### src/rtl/stage_one_pkg.sv
// Shared definitions for the stage-one arbiter slice.
// Widths, watchdog default and sequencer state encodings.
package stage_one_pkg;

    localparam int FLT_DATA_WIDTH = 32;
    localparam int CORDIC_WIDTH   = 22;
    localparam int TIMEOUT_CYCLES = 64;
    localparam int TMR_WIDTH      = 8;

    typedef enum logic [2:0] {
        S_IDLE,
        S_ISSUE,
        S_WAIT,
        S_HOLD,
        S_ABORT
    } state_t;

endpackage

### src/rtl/rr_grant2.sv
// Two-way round-robin grant with its own last-grant register.
// Ready is combinational from valid so a grant can complete in one cycle.
module rr_grant2 (
    input  logic clk,
    input  logic rst,
    input  logic valid0,
    input  logic valid1,
    input  logic enable,
    output logic grant,
    output logic ready0,
    output logic ready1,
    output logic fire
);

    logic last_grant;

    // On a tie the requester not served last wins.
    always_comb begin
        grant = 1'b0;
        if (valid0 && valid1) begin
            grant = ~last_grant;
        end else if (valid1) begin
            grant = 1'b1;
        end
    end

    assign ready0 = enable & valid0 & ~grant;
    assign ready1 = enable & valid1 & grant;
    assign fire   = ready0 | ready1;

    always_ff @(posedge clk) begin
        if (rst) begin
            last_grant <= 1'b1;
        end else if (fire) begin
            last_grant <= grant;
        end
    end

endmodule

### src/rtl/stage_one_arbiter.sv
// Two-port arbiter and sequencer in front of the stage-one front end.
// Issues one job at a time, holds the operand, and guards it with a watchdog.
module stage_one_arbiter #(
    parameter int FLT_DATA_WIDTH = stage_one_pkg::FLT_DATA_WIDTH,
    parameter int CORDIC_WIDTH   = stage_one_pkg::CORDIC_WIDTH,
    parameter int TIMEOUT_CYCLES = stage_one_pkg::TIMEOUT_CYCLES,
    parameter int TMR_WIDTH      = stage_one_pkg::TMR_WIDTH
) (
    input  logic                      clk,
    input  logic                      rst,
    input  logic                      req0_valid,
    input  logic [FLT_DATA_WIDTH-1:0] req0_x,
    output logic                      req0_ready,
    input  logic                      req1_valid,
    input  logic [FLT_DATA_WIDTH-1:0] req1_x,
    output logic                      req1_ready,
    output logic                      s1_rst,
    output logic                      s1_start,
    output logic                      s1_clk_en,
    output logic [FLT_DATA_WIDTH-1:0] s1_x,
    input  logic                      s1_done,
    input  logic [FLT_DATA_WIDTH-1:0] s1_half,
    input  logic [FLT_DATA_WIDTH-1:0] s1_square,
    input  logic [CORDIC_WIDTH-1:0]   s1_cordic,
    output logic                      resp_valid,
    input  logic                      resp_ready,
    output logic                      resp_id,
    output logic                      resp_err,
    output logic [FLT_DATA_WIDTH-1:0] resp_half,
    output logic [FLT_DATA_WIDTH-1:0] resp_square,
    output logic [CORDIC_WIDTH-1:0]   resp_cordic,
    output logic                      busy
);

    import stage_one_pkg::*;

    state_t state;
    state_t state_next;

    logic                      grant;
    logic                      handshake;
    logic                      in_idle;
    logic                      wd_expired;
    logic [TMR_WIDTH-1:0]      wd;
    logic [FLT_DATA_WIDTH-1:0] x_reg;

    assign in_idle    = (state == S_IDLE);
    assign wd_expired = (wd == TMR_WIDTH'(TIMEOUT_CYCLES - 1));

    rr_grant2 u_grant (
        .clk    (clk),
        .rst    (rst),
        .valid0 (req0_valid),
        .valid1 (req1_valid),
        .enable (in_idle),
        .grant  (grant),
        .ready0 (req0_ready),
        .ready1 (req1_ready),
        .fire   (handshake)
    );

    always_comb begin
        state_next = state;
        unique case (state)
            S_IDLE:  if (handshake) state_next = S_ISSUE;
            S_ISSUE: state_next = S_WAIT;
            // A done on the final watchdog cycle still completes normally.
            S_WAIT: begin
                if (s1_done) begin
                    state_next = S_HOLD;
                end else if (wd_expired) begin
                    state_next = S_ABORT;
                end
            end
            S_ABORT: state_next = S_HOLD;
            S_HOLD:  if (resp_ready) state_next = S_IDLE;
            default: state_next = S_IDLE;
        endcase
    end

    assign s1_start   = (state == S_ISSUE);
    assign s1_clk_en  = (state == S_ISSUE) | (state == S_WAIT);
    assign s1_rst     = rst | (state == S_ABORT);
    assign s1_x       = x_reg;
    assign resp_valid = (state == S_HOLD);
    assign busy       = ~in_idle;

    always_ff @(posedge clk) begin
        if (rst) begin
            state       <= S_IDLE;
            wd          <= '0;
            x_reg       <= '0;
            resp_id     <= 1'b0;
            resp_err    <= 1'b0;
            resp_half   <= '0;
            resp_square <= '0;
            resp_cordic <= '0;
        end else begin
            state <= state_next;
            if (handshake) begin
                x_reg   <= grant ? req1_x : req0_x;
                resp_id <= grant;
            end
            if (state == S_ISSUE) begin
                wd <= '0;
            end else if (state == S_WAIT) begin
                wd <= wd + 1'b1;
            end
            if (state == S_WAIT && s1_done) begin
                resp_half   <= s1_half;
                resp_square <= s1_square;
                resp_cordic <= s1_cordic;
                resp_err    <= 1'b0;
            end
            if (state == S_ABORT) begin
                resp_half   <= '0;
                resp_square <= '0;
                resp_cordic <= '0;
                resp_err    <= 1'b1;
            end
        end
    end

endmodule

### config.mk
export PLATFORM = asap7
export DESIGN_NAME = stage_one_arbiter
export DESIGN_NICKNAME = d
export VERILOG_FILES = /design/src/rtl/stage_one_pkg.sv /design/src/rtl/rr_grant2.sv /design/src/rtl/stage_one_arbiter.sv
export SDC_FILE = /design/constraint.sdc
export NUM_CORES = 1
export LEC_CHECK = 0
export BUFFER_PORTS_ARGS = -buffer_cell BUFx2_ASAP7_75t_R
export CORE_MARGIN = 1
export CORE_UTILIZATION = 39
export CORNER = TC
export DETAILED_ROUTE_END_ITERATION = 7
export PLACE_DENSITY = 0.68
export SLEW_MARGIN = 0
export SYNTH_ARGS = -nofsm -noshare
export SYNTH_HDL_FRONTEND = slang
export SYNTH_SLANG_ARGS = --single-unit
### constraint.sdc
# times in ps, capacitances in fF
create_clock -name clk -period 390 [get_ports clk]
set_clock_uncertainty 15 [all_clocks]
set_input_delay 117 -clock clk [delete_from_list [all_inputs] [get_ports clk]]
set_output_delay 117 -clock clk [all_outputs]
set_load 1 [all_outputs]
Yosys cells after proc, flatten, opt, wreduce, memory -nomap -nowiden

Index checks and enable logic that the tools add are counted.

Add/sub/neg operators: 1
Multipliers: 0
Div/mod/pow operators: 0
$lt $le $gt $ge: 0
Equality and inequality tests: 8
Shift operators: 0
Muxes and demuxes: 10
Bitwise logic cells: 10
Reductions and logical operators: 7

Operators with widths:

| operator            | count |
|---|---|
| $mux 32             | 1 |
| $pmux 3 s5          | 1 |
| $mux 3              | 4 |
| $add 8x1->8 const B | 1 |
| $eq 8x6->1 const B  | 1 |
| $eq 3x2->1 const B  | 2 |
| $and 1x1->1         | 4 |
| $mux 1              | 4 |
| $reduce_or 2->1     | 2 |
| $eq 3x1->1 const B  | 1 |
| $eq 3x3->1 const B  | 1 |
| $logic_not 3->1     | 1 |
| $ne 3x3->1 const B  | 1 |
| $not 1->1           | 3 |
| $or 1x1->1          | 3 |
| $reduce_and 3->1    | 1 |
| $logic_and 1x1->1   | 2 |
| $ne 2x1->1 const B  | 1 |
| $ne 2x2->1 const B  | 1 |
| $reduce_bool 2->1   | 1 |

Flip-flop bits (word level): 132
Bits in latches: 0
Bits in writable memories: 0
Memory bits (read-only): 0
Bits of input ports: 156
Output and inout port bits: 127
Logic and storage cells: 45
Memories kept: 0

Depth between registers and ports, before layout

Gate-level depths: netlist of the first run.

Depth after elaboration: 7
Gate-level depth with buffers: 7

Hierarchy

A second synthesis of the first run with hierarchy kept.

Cells, all modules: 684
Area total of the unflattened synthesis: 86.489 sq um

By module, submodules not included:

| module            | times used | cells an instance | area an instance (sq um) | seq. area each (sq um) |
|---|---|---|---|---|
| stage_one_arbiter | 1          | 674               | 85.366                   | 38.200 |
| rr_grant2         | 1          | 10                | 1.123                    | 0.292 |

Worst setup path after synthesis of the first run

No wires, ideal clock.

Path type: in2out
From: input req0_valid
To: output req0_ready
Arrival time: 231.1 ps
Setup slack: 26.9 ps
Stages on the path: 4
Path buffers: 2
Cells stage by stage: BUFx3 > AO21x1 > BUFx2 > AND3x1

Word-level cells in the longest chain between the ends: 4
Elaborated cells on any way between the ends: 5
Those cells by class: mux (1); bitwise (3); reduce/logical (1)

Ends and longest elaborated chain:

| what               | RTL line                | source |
|---|---|---|
| start: declaration | stage_one_arbiter.sv:11 | `input logic req0_valid,` |
| $logic_and 1x1->1  | rr_grant2.sv:20         | `if (valid0 && valid1) begin` |
| $mux 1             | rr_grant2.sv:20         |  |
| $not 1->1          | rr_grant2.sv:27         | `assign ready0 = enable & valid0 & ~grant;` |
| $and 1x1->1 (*)    | rr_grant2.sv:27         |  |
| end: declaration   | stage_one_arbiter.sv:13 | `output logic req0_ready,` |

Mark *: on every way between the ends. The rest lies on a longest branch, timed or not.

Worst setup path in the final report of the first run

From: register state[1]
To: output req1_ready

Word-level cells in the longest chain between the ends: 3

Ends and longest elaborated chain:

| what                     | RTL line                | source |
|---|---|---|
| start: declaration       | stage_one_arbiter.sv:37 | `state_t state;` |
| start signal: assignment | stage_one_arbiter.sv:99 | `state <= state_next;` |
| $logic_not 3->1          | stage_one_arbiter.sv:47 | `assign in_idle = (state == S_IDLE);` |
| $and 1x1->1 (2 in a row) | rr_grant2.sv:28         | `assign ready1 = enable & valid1 & grant;` |
| end: declaration         | stage_one_arbiter.sv:16 | `output logic req1_ready,` |

Every way passes these cells.

==> results of run 1 <==
==> cell families (layout without fill, tap and decap cells) <==
family | after synthesis | in the layout | synth area share [%]
DFF | 132 | 132 | 46.26
xor gates and xnor gates | 2 | 2 | 0.3855
buffers and inverters | 180 | 472 | 11.85
and+or+nand+nor | 166 | 166 | 17.79
AOI/OAI and AO/OA | 162 | 162 | 23.73
==> cell type report <==
class	count	area, um2
Clock buffer	20	3.762
Clock inverter	12	1.575
Fill cell	1108	97.50
Inverter	131	5.759
Multi-Input combinational cell	330	35.05
Sequential cell	132	38.49
Tap cell	106	3.091
Timing Repair Buffer	309	23.42
==> what timing repair did <==
action,CTS,global route
gates resized for setup,2,7
setup buffers,0,6
endpoints found under the setup margin,3,3
pin swaps,0,3
==> registers in the layout (all words and copies together), names as in the netlist <==
register and flops:
resp_half 32, resp_square 32, s1_x 32, resp_cordic 22, wd 8, state 3
resp_err 1, resp_id 1, u_grant.last_grant 1
==> worst max-delay path by stage <==
stage / end / startpoint / cells after the start / slack (ps)
global route: req1_ready / state[1] / 4 / -3
finish: req1_ready / state[1] / 4 / 8
CTS: s1_rst / state[1] / 6 / -4
detailed placement: req1_ready / req1_valid / 5 / 32
global placement: req0_ready / req1_valid / 5 / 34
floorplan: req0_ready / req0_valid / 4 / 27
==> synthesized netlist by cell type (all sizes together) <==
cell	n
BUF	49
OR5	1
NAND2	7
OA21	2
OR2	89
OA211	119
NOR2	10
XOR2	2
OAI21	4
OR3	7
AO221	32
OR4	5
AOI21	3
AND3	9
DFFHQN	132
AND4	2
AO21	2
NOR3	1
INV	131
AND2	35
==> metrics by stage <==
step | utilization [%] | cells
after CTS | 52.90 | 1034
final | 53.27 | 1040
after floorplan | - | 642
after global placement | 50.32 | 1002
after global routing | 53.27 | 1040
after detailed placement | 50.32 | 1002
==> layout by cell type (no fill, tap or decap), types with 2 or more instances in the layout <==
cell / instances
AND2x2: 35
AND3x1: 7
AND4x1: 2
AO21x1: 2
AO221x1: 32
AOI21x1: 3
BUFx10: 17
BUFx2: 281
BUFx3: 21
BUFx6f: 8
CKINVDCx5p33: 2
DFFHQNx1: 132
INVx1: 129
INVx2: 2
INVx3: 4
INVx5: 4
INVx6: 2
NAND2x1: 5
NAND2x2: 2
NOR2x1: 10
OA211x2: 119
OA21x2: 2
OAI21x1: 4
OR2x2: 89
OR3x1: 6
OR4x1: 5
XOR2x2: 2
==> layer usage <==
metal | vias to the layer above | GRT usage, % | wire, um
M7 | - | 0 | 0
M6 | 0 | 0 | 0
M5 | 2 | 3.379 | 104
M4 | 124 | 6.373 | 344
M3 | 490 | 14.47 | 820
M2 | 3399 | 20.81 | 823
M1 | 2694 | - | -
==> report_power, final <==
part	switching (mW)	internal [mW]	total, mW
Sequential	0.0184	0.516	0.535
Combinational	0.179	0.206	0.385
Clock	0.180	0.214	0.394
Total	0.377	0.937	1.31
==> critical path, stage by stage (launching register included) <==
cell and delay [ps]:
DFFHQNx1 58, AND3x2 44, INVx2 18, NOR2x1 20, BUFx2 24
==> reports/metrics.yaml, run 1 <==
outcome:
  outcome: "complete, no violations"
grt:
  grt_pass1_wl_um: 3210
  grt_pass1_vias: 6187
  grt_max_degree: 87
  gr-total-overflow: 0
  grt_use_total_pct: 9.027
floorplan:
  die_h_um: 16.61
  rows: 53
  start_util_pct: 39.88
  fp.coreArea_um2: 208.6
  die_w_um: 16.61
  ioPinCount: 283
  dieArea_um2: 275.8
timing:
  layout_setup_ws_ps: 7.712
  hold_viol_final: 0
  period_share_pct: 98.02
  relSlewSlack_pct: 44.43
  clock.fmax_ghz: 2.616
  setup_viol: 0
  drv_slew: 0
  period_minus_slack_ps: 382.3
  fin_setup_tns_ps: 0
  worstMarginPinSlew_ps: 177.8
  hold_slack_ps: 50.59
  rsz0062_at_grt: "true"
detailed_routing:
  wire_per_inst_um: 2.012
  drtPass1Iterations: 4
  drc: 0
  drt_iter0_markers: 227
  vias: 6709
  wl_um: 2092
  detail-route-antenna-nets: 0
  vias_per_cell: 6.451
logic_synthesis:
  synth_nets: 798
  yosys_warnings: 1
  yosys_register_bits: 132
  synth_area_um2: 83.21
  yosys.area.top_type: "DFFHQNx1"
  syn_avg_cell_area_um2: 0.1296
  synth_top_area_share_pct: 46.26
  syn_inst: 642
  synthDistinctLibCells: 26
  synth.area.top_cells: "DFFHQNx1 46%, OA211x2 17%, OR2x2 9.4%"
  ys_seq_area_share_pct: 46.26
setup_path:
  cp_max_fo: 5
  arrival_ps: 250
  rr_endpoint: "resp_half[9]"
  worstReg2RegStart: "state[0]"
  path_class: "reg2out"
  cp.required_ps: 258
  r2r_cells: 6
  critPathCaptureType: "output port"
  ff2ff_setup_slack_ps: 67
  cp-start-kind: "register"
power_and_ir_drop:
  design_power_total_mw: 1.314
  irDropWorstVdd_mv: 3.299
  p_per_area_mw_per_mm2: 11820
  power_leakage_nw: 111.2
run:
  maxCapViolations: 0
placement:
  io_buffers: 282
  hpwlAfterDp_um: 1560
  gp_congestion: 0.5745
  pre_cts_slack_ps: 31.51
  detailed_place.area_um2: 105.0
clock_tree:
  clock-root-buffer: "BUFx4"
  ctsHoldBuffers: 0
  path_clk_slew_ps: 16
  clock-sinks: 132
  cts_buffer_depth: 2
  htree_levels: 4
  numCtsBuffers: 17
  clock_latency_ps: 83
  cts_tree: "built"
hold_path:
  hp-class: "reg2reg"
  hold_depth: 2
  hold_start: "wd[1]"
  min_to: "wd[1]"
final_layout:
  drive_gt1_share_pct: 63.70
  area_growth_pct: 33.57
  layout.nets: 1077
  stdcell_area_um2: 111.1
  antennaDiodeCount: 0
No activity file was read; power rests on OpenSTA's default activity.
==> run 2, diff against run 1 <==
--- a/config.mk
+++ b/config.mk
@@ -6,6 +6,8 @@
 export NUM_CORES = 1
 export LEC_CHECK = 0
 export BUFFER_PORTS_ARGS = -buffer_cell BUFx2_ASAP7_75t_R
+export CAP_MARGIN = 15
+export CORE_ASPECT_RATIO = 1.25
 export CORE_MARGIN = 1
 export CORE_UTILIZATION = 39
 export CORNER = TC
==> run 2 against run 1 <==
Final cell count up 1.3%. Setup slack got worse by 1.8 ps. Power rose by 5.1%. Sequential share of layout area decreased by 0.35 points. First-iteration DRC count unchanged. Routed wire length increased by 0.29%. Die area is 0.13% higher. Sequential power grew 0.7%. Combinational power is 1% lower. Final area increased by 1.1%. Via count increased by 0.92%. Non-clock buffer count stayed put. Largest cell class unchanged.
==> reports/metrics.yaml, run 2 (synthesis results as in run 1) <==
final_layout:
  antennaDiodeCount: 0  # unchanged
  drive_gt1_share_pct: 63.92  # +0.21 points
  layout.nets: 1077  # unchanged
  stdcell_area_um2: 112.4  # +1.1%
  final_util_pct: 53.32  # about the same
  stdcell_count: 1054  # +1.3%
  fillers: 1149  # +3.7%
  final_common_cell: "BUFx2"
  area_growth_pct: 35.10
  mostFrequentLayoutCells: "281 x BUFx2, 129 x INVx1, 129 x DFFHQNx1, 119 x OA211x2, 89 x OR2x2"
power_and_ir_drop:
  irDropWorstVdd_mv: 3.610  # +9.4%
  net-switching-power_mw: 0.3765  # -0.21%
  power_leakage_nw: 112.4  # +1.1%
  pwr-share-seq_pct: 39.0  # -1.7 points
  pwr-share-clk_pct: 33.4  # +3.4 points
  swShare_pct: 27.25  # -1.5 points
  pwr-share-comb_pct: 27.6  # -1.7 points
  p_per_area_mw_per_mm2: 12290  # +4.0%
  p_int_mw: 1.005  # +7.3%
  design_power_total_mw: 1.382  # +5.1%
timing:
  hold_viol_final: 0  # unchanged
  drv_slew: 0  # unchanged
  rsz0062_at_grt: "true"
  relSlewSlack_pct: 51.57  # +7.1 points
  fin_setup_tns_ps: 0  # unchanged
  setup_viol: 0  # unchanged
  clock.fmax_ghz: 2.604  # -0.47%
  layout_setup_ws_ps: 5.912  # -1.800 ps
  period_share_pct: 98.48  # +0.46 points
  period_minus_slack_ps: 384.1  # +1.800 ps
  worstMarginPinSlew_ps: 155.0  # -22.85 ps
  hold_slack_ps: 50.28  # -0.3114 ps
clock_tree:
  clock-sinks: 132  # unchanged
  path_clk_slew_ps: 16  # about the same
  clock_latency_ps: 83  # about the same
  cts_buffer_depth: 2  # unchanged
  cts_tree: "built"
  htree_levels: 4  # unchanged
  clock-root-buffer: "BUFx4"
  numCtsBuffers: 17  # unchanged
  ctsHoldBuffers: 0  # unchanged
hold_path:
  hp-class: "reg2reg"
setup_path:
  cp_max_fo: 6  # +1
  critPathCaptureType: "output port"
  rr_endpoint: "resp_half[0]"
  r2r_cells: 8  # +2
  cp-endpoint: "s1_clk_en"
  cp-start-kind: "register"
  ff2ff_setup_slack_ps: 45  # -22 ps
  path_class: "reg2out"
  cp.required_ps: 258  # about the same
  worstReg2RegStart: "state[2]"
  arrival_ps: 252  # +2 ps
  cp-startpoint: "state[2]"
grt:
  gr-total-overflow: 0  # unchanged
  grt_pass1_wl_um: 3246  # +1.1%
  grt_use_total_pct: 9.030  # about the same
  grt_max_degree: 87  # unchanged
  grt_pass1_vias: 6285  # +1.6%
placement:
  detailed_place.area_um2: 104.7  # -0.31%
  placed_cells: 1011  # +0.90%
  gp_congestion: 0.5675  # -1.2%
  hpwlAfterDp_um: 1536  # -1.5%
  io_buffers: 282  # unchanged
  pre_cts_slack_ps: 35.25  # +3.742 ps
outcome:
  outcome: "complete, no violations"
floorplan:
  rows: 60  # +13%
  ioPinCount: 283  # unchanged
  die_w_um: 15.06  # -9.3%
  die_h_um: 18.33  # +10%
  start_util_pct: 39.47  # -0.41 points
  fp.coreArea_um2: 210.8  # +1.0%
  dieArea_um2: 276.1  # +0.13%
detailed_routing:
  vias_per_cell: 6.424  # -0.42%
  vias: 6771  # +0.92%
  wl_um: 2098  # +0.29%
  drt_iter0_markers: 227  # unchanged
  wire_per_inst_um: 1.991  # -1.0%
  drc: 0  # unchanged
  drtPass1Iterations: 4  # unchanged
  detail-route-antenna-nets: 0  # unchanged
run:
  maxCapViolations: 0  # unchanged
-- run 2: cell count changes in the layout (fill, tap and decap cells not counted), sizes merged --
| cell | change |
|---|---|
| INV | -2 |
| BUF | +2 |
-- run 2: cell type report --
type                            instances  area [um2]  share of cell area, %
Clock buffer                           22       4.957                  4.410
Clock inverter                         10       1.356                  1.206
Inverter                              131       5.788                  5.149
Multi-Input combinational cell        330       35.09                  31.22
Sequential cell                       132       38.53                  34.28
Tap cell                              120       3.499                  3.113
Timing Repair Buffer                  309       23.18                  20.62
-- run 2: how the worst min path moves through the flow --
stage / end / from / cells after the start / slack, ps
after floorplan: wd[1] / wd[1] / 2 / 48
after global placement: wd[1] / wd[1] / 2 / 50
after detailed placement: wd[1] / wd[1] / 2 / 50
after CTS: state[0] / resp_ready / 3 / 50
after global routing: state[0] / resp_ready / 3 / 49
final: wd[1] / wd[1] / 2 / 50
-- run 2: timing repair --
action / CTS / global route
cloned: 0 / 0
setup endpoints to repair: 5 / 3
pin swaps: 3 / 4
resized for setup: 7 / 5
setup buffers: 5 / 6
-- run 2: power by group through the flow --
| stage | combinational [mW] | clock [mW] | sequential, mW |
|---|---|---|---|
| 5_1_grt | 0.403 | 0.479 | 0.541 |
| 3_3_place_gp | 0.364 | 0 | 0.551 |
| 3_5_place_dp | 0.364 | 0 | 0.552 |
| 2_1_floorplan | 0.249 | 0 | 0.549 |
| 4_1_cts | 0.374 | 0.468 | 0.539 |
| 6_report | 0.381 | 0.462 | 0.539 |
-- run 2: critical path, stage by stage, from the launching register on --
cell and delay (ps):
DFFHQNx2 76, BUFx6f 28, NAND2x2 13, NOR2x1 10
OR2x2 23, BUFx3 17
-- run 2: per-layer routing --
metal / share of wire [%] / routed length [um] / GRT usage [%] / vias up
M6: 0 / 0 / 0 / 0
M4: 17 / 349 / 6.133 / 121
M3: 41 / 860 / 15.22 / 533
M5: 4.5 / 95 / 3.126 / 0
M7: 0 / 0 / 0 / -
M1: - / - / - / 2694
M2: 38 / 793 / 20.60 / 3423
==> run 3, diff against run 2 <==
==> constraint.sdc (replaced) <==
# times in ps, capacitances in fF
create_clock -name clk -period 390 [get_ports clk]
set_clock_uncertainty 15 [all_clocks]
set_input_delay 78 -clock clk [delete_from_list [all_inputs] [get_ports clk]]
set_output_delay 78 -clock clk [all_outputs]
set_load 1 [all_outputs]
==> run 3 against run 2 <==
Utilization fell by 0.97 points. Final cell count is 1.1% lower. Routed wire length down 2.9%. Critical path depth shrank 1. Sequential power barely moved. Die area did not move. Via count fell by 3.0%. Sequential cell count unchanged. Combinational power is 4% lower. Register-to-register slack improved by 6 ps. Critical endpoint is now req1_ready. Largest cell class unchanged.
==> reports/metrics.yaml, run 3 (synthesis results as in run 1) <==
setup_path:
  critPathCaptureType: "output port"
  ff2ff_setup_slack_ps: 51  # +6 ps
  cp-start-kind: "register"
  arrival_ps: 279  # +27 ps
  path_class: "reg2out"
  cp_max_fo: 7  # +1
  cp_cell_sequence: "AND3x2 > INVx2 > NOR2x1 > BUFx2"
  slowest_stage: "DFFHQNx1"
  max_stage_delay_ps: 80  # +4 ps
  cp.required_ps: 297  # +39 ps
floorplan:
  fp.coreArea_um2: 210.8  # unchanged
  dieArea_um2: 276.1  # unchanged
  rows: 60  # unchanged
  die_h_um: 18.33  # unchanged
  ioPinCount: 283  # unchanged
  die_w_um: 15.06  # unchanged
  start_util_pct: 39.47  # unchanged
clock_tree:
  htree_levels: 4  # unchanged
  cts_buffer_depth: 2  # unchanged
  numCtsBuffers: 17  # unchanged
  clock-root-buffer: "BUFx4"
  clock-sinks: 132  # unchanged
  ctsHoldBuffers: 0  # unchanged
  clock_latency_ps: 83  # about the same
  cts_tree: "built"
  path_clk_slew_ps: 16  # about the same
timing:
  setup_viol: 0  # unchanged
  worstMarginPinSlew_ps: 205.2  # +50.21 ps
  hold_viol_final: 0  # unchanged
  rsz0062_at_grt: "false"
  drv_slew: 0  # unchanged
  period_minus_slack_ps: 372.4  # -11.69 ps
  layout_setup_ws_ps: 17.60  # +11.69 ps
  fin_setup_tns_ps: 0  # unchanged
  clock.fmax_ghz: 2.685  # +3.1%
  period_share_pct: 95.49  # -3.0 points
  relSlewSlack_pct: 35.88  # -16 points
final_layout:
  antennaDiodeCount: 0  # unchanged
  drive_gt1_share_pct: 63.02  # -0.90 points
  final_util_pct: 52.35  # -0.97 points
  area_growth_pct: 32.64
  layout.nets: 1065  # -1.1%
  mostFrequentLayoutCells: "283 x BUFx2, 131 x DFFHQNx1, 130 x INVx1, 119 x OA211x2, 89 x OR2x2"
  final_common_cell: "BUFx2"
placement:
  gp_congestion: 0.5679  # about the same
  hpwlAfterDp_um: 1505  # -2.0%
  io_buffers: 282  # unchanged
  pre_cts_slack_ps: 74.73  # +39.48 ps
grt:
  grt_pass1_vias: 6219  # -1.1%
  grt_max_degree: 88  # +1.1%
  grt_pass1_wl_um: 3171  # -2.3%
  grt_use_total_pct: 8.826  # -0.20 points
  grt.busiest_layer: "M2"
  use_m2_pct: 19.54  # -1.1 points
  gr-total-overflow: 0  # unchanged
  grt_use_m4_pct: 6.233  # +0.10 points
  use_m3_pct: 15.19  # -0.032 points
run:
  maxCapViolations: 0  # unchanged
power_and_ir_drop:
  p_per_area_mw_per_mm2: 12110  # -1.5%
  power_leakage_nw: 109.4  # -2.7%
  irDropWorstVdd_mv: 3.519  # -2.5%
detailed_routing:
  detail-route-antenna-nets: 0  # unchanged
  vias_per_cell: 6.306  # -1.8%
  drtPass1Iterations: 4  # unchanged
  vias: 6571  # -3.0%
  drt_iter0_markers: 196  # -14%
  drc: 0  # unchanged
  wire_per_inst_um: 1.956  # -1.7%
  wl_um: 2038  # -2.9%
hold_path:
  hp-class: "in2reg"
outcome:
  outcome: "complete, no violations"
==> run 3: timing repair <==
action / CTS / global route
setup endpoints to repair: 1 / 1
setup buffers: 0 / 5
resized for setup: 1 / 1
==> run 3: layout make-up <==
cell class                      count  area (um2)
Clock inverter                     11       1.268
Tap cell                          120       3.499
Inverter                          131       5.745
Clock buffer                       21       4.432
Multi-Input combinational cell    330       34.88
Fill cell                        1121       100.5
Timing Repair Buffer              297       22.05
Sequential cell                   132       38.51
==> run 3: path summary, 6_finish.rpt <==
check	startpoint	cells after the start	to
max	state[2]	4	req1_ready
min	resp_ready	3	state[0]
max reg2reg	state[1]	5	resp_half[8]
min reg2reg	wd[1]	2	wd[1]
==> run 3: critical path: cells and delay by family, from the launching register on <==
family | cells | cell delay, ps
buffers and inverters | 2 | 42
flip-flops | 1 | 80
AND/OR/NAND/NOR | 2 | 72
==> run 3: stage by stage <==
stage	power [mW]	hold slack (ps)	std cells	cell area, um2
finish	1.336	14.17	1042	110.4
global route	1.378	7.096	1042	110.4
CTS	1.340	11.88	1037	109.9
detailed placement	0.9124	50.43	1005	104.2
global placement	0.9119	50.10	1005	104.2
floorplan	0.7982	47.97	642	83.21
==> run 3: power breakdown <==
group	leakage (nW)	switching (mW)	total [mW]	internal, mW
Clock	7.96	0.179	0.432	0.253
Combinational	72.1	0.169	0.365	0.195
Sequential	29.4	0.0226	0.539	0.517
==> run 3: routing by layer <==
metal  share of wire (%)  wire [um]  up-vias
M4                    17        343      114
M2                    37        761     3293
M5                   4.7         96        0
M7                     0          0        -
M3                    41        836      494
M1                     -          -     2670
M6                     0          0        0
